[config.mk]
export PLATFORM = asap7
export DESIGN_NAME = isa_decode_mc
export DESIGN_NICKNAME = d
export VERILOG_FILES = /design/src/rtl/isa_decode_mc_pkg.sv /design/src/rtl/isa_trig_seq.sv /design/src/rtl/isa_decode_mc.sv
export SDC_FILE = /design/constraint.sdc
export NUM_CORES = 2
export LEC_CHECK = 0
export BUFFER_PORTS_ARGS = -buffer_cell BUFx3_ASAP7_75t_R
export CORE_MARGIN = 2
export CORE_UTILIZATION = 36
export CORNER = BC
export CTS_CLUSTER_DIAMETER = 20
export DETAILED_ROUTE_END_ITERATION = 8
export SYNTH_ARGS = -nofsm -noshare
export SYNTH_HDL_FRONTEND = slang
export SYNTH_SLANG_ARGS = --single-unit
[constraint.sdc]
# times in ps, capacitances in fF
create_clock -name I_clk -period 500 [get_ports I_clk]
set_clock_uncertainty 10 [all_clocks]
set_input_delay 150 -clock I_clk [delete_from_list [all_inputs] [get_ports I_clk]]
set_output_delay 150 -clock I_clk [all_outputs]
set_load 1 [all_outputs]
[src/rtl/isa_decode_mc_pkg.sv]
// Shared constants and types for the ISA decoder with multi-channel trigger sequencers.
// Offsets are relative to the decoder's BASE_ADDR window.
package isa_decode_mc_pkg;

  localparam int TX_W = 64;

  localparam logic [31:0] OFF_TRIG   = 32'h0000_1000;
  localparam logic [31:0] OFF_STEP   = 32'h0000_1004;
  localparam logic [31:0] OFF_WCLR   = 32'h0000_1FFC;
  localparam logic [31:0] OFF_WADD   = 32'h0000_2000;
  localparam logic [31:0] OFF_FMR    = 32'h0000_4000;
  localparam logic [31:0] CH_STRIDE  = 32'h0000_0010;

  typedef enum logic [1:0] {
    ST_IDLE  = 2'd0,
    ST_PULSE = 2'd1,
    ST_GAP   = 2'd2
  } seq_state_e;

  // 32-bit add that clamps at all-ones instead of wrapping.
  function automatic logic [31:0] sat_add32(input logic [31:0] a, input logic [31:0] b);
    logic [32:0] sum;
    sum = {1'b0, a} + {1'b0, b};
    return sum[32] ? 32'hFFFF_FFFF : sum[31:0];
  endfunction

endpackage

[src/rtl/isa_trig_seq.sv]
// One trigger channel: emits count pulses spaced step idle cycles apart.
// A start request always aborts the current sequence and restarts it.
module isa_trig_seq
  import isa_decode_mc_pkg::*;
(
  input  logic        clk_i,
  input  logic        rst_i,
  input  logic        start_i,
  input  logic [31:0] count_i,
  input  logic        step_we_i,
  input  logic [31:0] step_i,
  output logic        trig_o,
  output seq_state_e  state_o
);

  seq_state_e  state_q;
  logic [31:0] rem_q;   // pulses left, including the one in progress
  logic [31:0] gap_q;   // idle cycles left in the current gap
  logic [31:0] step_q;
  logic        trig_q;

  // Sequencer FSM with registered pulse output; the gap length is latched on PULSE exit.
  always_ff @(posedge clk_i) begin
    if (rst_i) begin
      state_q <= ST_IDLE;
      rem_q   <= '0;
      gap_q   <= '0;
      step_q  <= '0;
      trig_q  <= 1'b0;
    end else begin
      if (step_we_i) step_q <= step_i;
      if (start_i) begin
        rem_q <= count_i;
        gap_q <= '0;
        if (count_i == '0) begin
          state_q <= ST_IDLE;
          trig_q  <= 1'b0;
        end else begin
          state_q <= ST_PULSE;
          trig_q  <= 1'b1;
        end
      end else begin
        case (state_q)
          ST_PULSE: begin
            if (rem_q <= 32'd1) begin
              rem_q   <= '0;
              state_q <= ST_IDLE;
              trig_q  <= 1'b0;
            end else begin
              rem_q <= rem_q - 32'd1;
              if (step_q != '0) begin
                gap_q   <= step_q;
                state_q <= ST_GAP;
                trig_q  <= 1'b0;
              end else begin
                state_q <= ST_PULSE;
                trig_q  <= 1'b1;
              end
            end
          end
          ST_GAP: begin
            if (gap_q <= 32'd1) begin
              gap_q   <= '0;
              state_q <= ST_PULSE;
              trig_q  <= 1'b1;
            end else begin
              gap_q <= gap_q - 32'd1;
            end
          end
          default: begin
            state_q <= ST_IDLE;
            trig_q  <= 1'b0;
          end
        endcase
      end
    end
  end

  assign trig_o  = trig_q;
  assign state_o = state_q;

endmodule

[src/rtl/isa_decode_mc.sv]
// Decodes instruction beats in an address window into trigger-channel control,
// a saturating wait accumulator and a first-word-fall-through tx FIFO.
// Optional statistics counters are built when ISA_DECODE_MC_STATS_EN is defined.
// Handshake: a beat/word transfers on a clock edge where valid && ready are both high;
// valid must not depend on ready, and ready here only reflects FIFO space.
module isa_decode_mc
  import isa_decode_mc_pkg::*;
#(
  parameter int          NUM_CH    = 4,
  parameter int          TX_DEPTH  = 4,
  parameter logic [31:0] BASE_ADDR = 32'h4000_0000
) (
  input  logic              I_clk,
  input  logic              I_rst,
  input  logic              I_isa_valid,
  output logic              O_isa_ready,
  input  logic [31:0]       I_isa_addr,
  input  logic [31:0]       I_isa_data,
  output logic [TX_W-1:0]   O_tx_data,
  output logic              O_tx_valid,
  input  logic              I_tx_ready,
  output logic [NUM_CH-1:0] O_trig,
  output logic [NUM_CH-1:0] O_trig_busy,
  output logic [31:0]       O_wait,
  output logic [31:0]       O_stat_decoded,
  output logic [15:0]       O_stat_unknown
);

  localparam int AW = $clog2(TX_DEPTH);

  logic [31:0]       off;
  logic              acc;
  logic [NUM_CH-1:0] trig_hit;
  logic [NUM_CH-1:0] step_hit;
  logic              wclr_hit, wadd_hit, fmr_hit;
  logic [31:0]       wait_q;

  logic [TX_W-1:0]   mem_q [TX_DEPTH];
  logic [AW-1:0]     wr_ptr_q, rd_ptr_q;
  logic [AW:0]       cnt_q;
  logic              fifo_full, push, pop;
  logic [TX_W-1:0]   push_word;

  assign off         = I_isa_addr - BASE_ADDR;
  assign fifo_full   = (cnt_q == (AW+1)'(TX_DEPTH));
  assign O_isa_ready = !fifo_full;
  assign acc         = I_isa_valid && O_isa_ready;

  assign wclr_hit = (off == OFF_WCLR);
  assign wadd_hit = (off == OFF_WADD);
  assign fmr_hit  = (off[31:12] == OFF_FMR[31:12]);

  genvar ch;
  generate
    for (ch = 0; ch < NUM_CH; ch++) begin : g_ch
      seq_state_e ch_state;
      assign trig_hit[ch] = (off == OFF_TRIG + 32'(ch) * CH_STRIDE);
      assign step_hit[ch] = (off == OFF_STEP + 32'(ch) * CH_STRIDE);
      isa_trig_seq u_seq (
        .clk_i     (I_clk),
        .rst_i     (I_rst),
        .start_i   (acc && trig_hit[ch]),
        .count_i   (I_isa_data),
        .step_we_i (acc && step_hit[ch]),
        .step_i    (I_isa_data),
        .trig_o    (O_trig[ch]),
        .state_o   (ch_state)
      );
      assign O_trig_busy[ch] = (ch_state != ST_IDLE);
    end
  endgenerate

  // Wait accumulator: clear wins only by address, the two ops are mutually exclusive.
  always_ff @(posedge I_clk) begin
    if (I_rst)                wait_q <= '0;
    else if (acc && wclr_hit) wait_q <= '0;
    else if (acc && wadd_hit) wait_q <= sat_add32(wait_q, I_isa_data);
  end
  assign O_wait = wait_q;

  // FMR snapshots the wait value before any update of this same beat.
  assign push      = acc && ((|trig_hit) || fmr_hit);
  assign pop       = O_tx_valid && I_tx_ready;
  assign push_word = (|trig_hit) ? {I_isa_addr, I_isa_data}
                                 : {I_isa_addr, I_isa_data[31:24], wait_q[23:0]};

  // FIFO pointers and occupancy; simultaneous push and pop leave the count unchanged.
  always_ff @(posedge I_clk) begin
    if (I_rst) begin
      wr_ptr_q <= '0;
      rd_ptr_q <= '0;
      cnt_q    <= '0;
    end else begin
      if (push) wr_ptr_q <= wr_ptr_q + 1'b1;
      if (pop)  rd_ptr_q <= rd_ptr_q + 1'b1;
      case ({push, pop})
        2'b10:   cnt_q <= cnt_q + 1'b1;
        2'b01:   cnt_q <= cnt_q - 1'b1;
        default: cnt_q <= cnt_q;
      endcase
    end
  end

  // FIFO storage; contents are don't-care until written, the head is masked when empty.
  always_ff @(posedge I_clk) begin
    if (push) mem_q[wr_ptr_q] <= push_word;
  end

  assign O_tx_valid = (cnt_q != '0);
  assign O_tx_data  = O_tx_valid ? mem_q[rd_ptr_q] : '0;

`ifdef ISA_DECODE_MC_STATS_EN
  logic        mapped;
  logic [31:0] stat_dec_q;
  logic [15:0] stat_unk_q;

  assign mapped = (|trig_hit) || (|step_hit) || wclr_hit || wadd_hit || fmr_hit;

  // Saturating counters of accepted mapped and unmapped beats.
  always_ff @(posedge I_clk) begin
    if (I_rst) begin
      stat_dec_q <= '0;
      stat_unk_q <= '0;
    end else if (acc) begin
      if (mapped && stat_dec_q != 32'hFFFF_FFFF) stat_dec_q <= stat_dec_q + 32'd1;
      if (!mapped && stat_unk_q != 16'hFFFF)     stat_unk_q <= stat_unk_q + 16'd1;
    end
  end
  assign O_stat_decoded = stat_dec_q;
  assign O_stat_unknown = stat_unk_q;
`else
  assign O_stat_decoded = '0;
  assign O_stat_unknown = '0;
`endif

endmodule

==> impl_metrics.toml <==
[detailed_routing]
ant_nets = 0
drt-initial-drc-count = 1133
viasPerCell = 8.67
drc = 0
drt-total-wl_microns = 14900
vias = 42207
firstDrtPassIters = 4
wl_per_cell_microns = 3.07

[logic_synthesis]
synth.area.top_cells = "DFFHQNx1 36%, OA211x2 8.2%, OA21x2 7.4%"
synth-simple-area-share_pct = 21.8
ys_types = 42
synth_area_sq_um = 563
synth.avg_cell_area_sq_um = 0.125
yosysSeqAreaShare_pct = 35.7
syn_inst = 4508
synth-adder-area-share_pct = 0.362
synthFlopType = "DFFHQNx1"
yosys_warnings = 1
synth_area_leader_cell = "DFFHQNx1"
synth_top_area_share_pct = 35.7
synth_comb_area_leader = "compound AO/OA/AOI/OAI gates"
synth-compound-area-share_pct = 30.0
ys_seq_elements = 689
synth_xor_area_share_pct = 4.04
ys_async_sr_fraction_pct = 0

[timing]
finalCritPeriodShare_pct = 94.7
period_minus_slack_ps = 473
final_max_slew_viol_count = 0
worstMarginPinSlew_ps = 200
hold_viol_final = 0
setup_viol = 0
hold-worst-slack_ps = 24.6
rsz0062_at_grt = "false"
fin_setup_tns_ps = 0
maxSlewHeadroom_pct = 37.5
clock.fmax_ghz = 2.11

[worst_setup_path]
cp-end-kind = "primary output"
worst-path-stages = 4
criticalPathCategory = "reg2out"
critPathBufInv = 2
cp-start-kind = "flop"
critPathArrivalTime_ps = 313
path_cells = "BUFx24 > OA211x2 > OA21x2 > BUFx3"
path_delay_family = "flip-flops"
cp_max_fo = 72
reg2reg_depth = 9
slowest_stage = "DFFHQNx3"
crit_path_max_incr_delay_ps = 80
worstPathRequired_ps = 340

[finish]
area_delta_synth_final_pct = 4.58
final_common_cell = "DFFHQNx1"
drive_above_1_share_pct = 36.1
seq_area_sq_um = 201
final.fill_count = 7420
final_cell_mix = "688 x DFFHQNx1, 422 x NAND2x1, 409 x OA21x2, 399 x INVx1, 394 x OA211x2"
n_antenna_cell = 0
nets = 4544
multi_input_area_sq_um = 316

[min_path]
whs_path_depth = 1
hp-class = "reg2reg"

[clock_network]
cts_tree = "built"
clock_latency_ps = 80
numCtsBuffers = 38
clk_pin_slew_ps = 14
clock_path_buffers = 3
cts-htree-levels = 2
ctsRootBufferMaster = "BUFx8"
cts_resized = 0
cts.sink_count = 689
cts_hold_buffers = 0
cts_setup_buffers = 0

[power]
clkPwrFrac_pct = 32.5
p_leak_nw = 433
ir_drop_mv = 4.16
intPower_mw = 3.66
pwr-share-comb_pct = 25.5
p_total_mw = 4.98
power.density_nw_per_um2 = 8460
p_switching_mw = 1.32
p_seq_share_pct = 42.1
swShare_pct = 26.5

[global_route]
grt_max_degree = 163
overflow = 0
grt_first_pass_wirelength_microns = 21600
grt_pass1_vias = 35600
grtUsageTotal_pct = 8.97

[placement]
hpwl_microns = 9960
gp_congestion = 0.571
portBuffers = 173

[floorplan]
fp.dieW_microns = 43.6
ios = 222
core.rowCount = 145
die-area_sq_um = 1900
initial_core_util_pct = 36.5
die_y_microns = 43.6
core-area_sq_um = 1550

[run]
cap_violations = 0

[outcome]
status = "finished clean"
==> power by group through the flow <==
stage / combinational [mW] / sequential, mW / clock [mW]
after floorplan: 0.767 / 2.17 / 0
after global placement: 1.29 / 2.17 / 0
after detailed placement: 1.29 / 2.17 / 0
after CTS: 1.29 / 2.10 / 1.63
after global routing: 1.34 / 2.09 / 1.69
final: 1.27 / 2.10 / 1.62
==> metrics by stage <==
| stage | instance area [sq um] | worst slack, ps | utilization [%] | cells |
|---|---|---|---|---|
| global route | 589 | 20.5 | 38.1 | 4866 |
| floorplan | 565 | 67.7 | - | 4555 |
| detailed placement | 573 | 29.3 | 37.1 | 4798 |
| finish | 589 | 26.5 | 38.1 | 4866 |
| global placement | 573 | 30.7 | 37.1 | 4797 |
| CTS | 589 | 38.1 | 38.1 | 4866 |
==> layer usage <==
metal,routed length (microns),GRT usage [%],vias to the layer above
M7,0,0,-
M6,0,0,0
M5,294,1.32,2
M4,1510,2.16,250
M3,7060,17.8,2450
M2,6060,22.3,23838
M1,-,-,15667
==> cell type report <==
class	count	area share, %
tie	48	0.356
inverter	400	2.97
clock inverter	12	0.220
clock buffer	56	2.49
timing repair buffer	270	4.35
multi-input combinational	3028	53.7
sequential	689	34.1
tap	363	1.80
==> Yosys cell counts, types with 2 or more instances <==
cell	number
OR3x1	52
NOR2x1	208
NAND3x1	9
MAJx2	14
OA22x2	16
OAI22x1	34
NAND2x1	422
BUFx3	6
NOR3x1	3
OR2x2	46
XOR2x2	25
AOI21x1	86
AO31x2	5
OA211x2	394
AO211x2	2
OA31x2	4
INVx1	400
OA222x2	2
BUFx2	383
OR5x1	11
AO32x1	56
OR4x1	15
AO21x1	342
XNOR2x2	117
OA21x2	409
AND3x1	180
AO22x1	34
AOI22x1	15
AND5x1	45
AND4x1	115
AO221x1	80
AOI221x1	13
DFFHQNx1	689
AOI211x1	6
AND2x2	246
OAI21x1	18
==> registers in the layout (all words and copies together) (netlist names), named ones only <==
register,count
mem_q,256
g_ch.u_seq.gap_q,128
g_ch.u_seq.rem_q,128
g_ch.u_seq.step_q,128
O_wait,32
g_ch.u_seq.state_o,8
cnt_q,3
rd_ptr_q,2
wr_ptr_q,2
==> worst register-to-register path, delay by kind of cell, from the launching register on <==
family                 cells  stage delay, ps
buffers and inverters      1              45
and+or+nand+nor            5             163
DFF                        1              50
AOI/OAI and AO/OA          3             107
==> worst paths after layout <==
kind | from | end | slack (ps)
worst min register to register | mem_q[2][62] | mem_q[2][62] | 25
worst max register to register | g_ch[0].u_seq.rem_q[23] | g_ch[0].u_seq.gap_q[21] | 116
worst min-delay path | mem_q[2][62] | mem_q[2][62] | 25
worst max-delay path | flop | O_tx_data[7] | 27
==> logic make-up (layout without fill, tap and decap cells) <==
family | after synthesis | in the layout
flip-flops | 689 | 689
other | 1 | 48
XOR/XNOR | 142 | 142
AO/OA/AOI/OAI | 1518 | 1518
buffers and inverters | 790 | 738
AND/OR/NAND/NOR | 1353 | 1353
adder cells (fa/ha/maj) | 15 | 15
No activity file was read; power rests on OpenSTA's default activity.
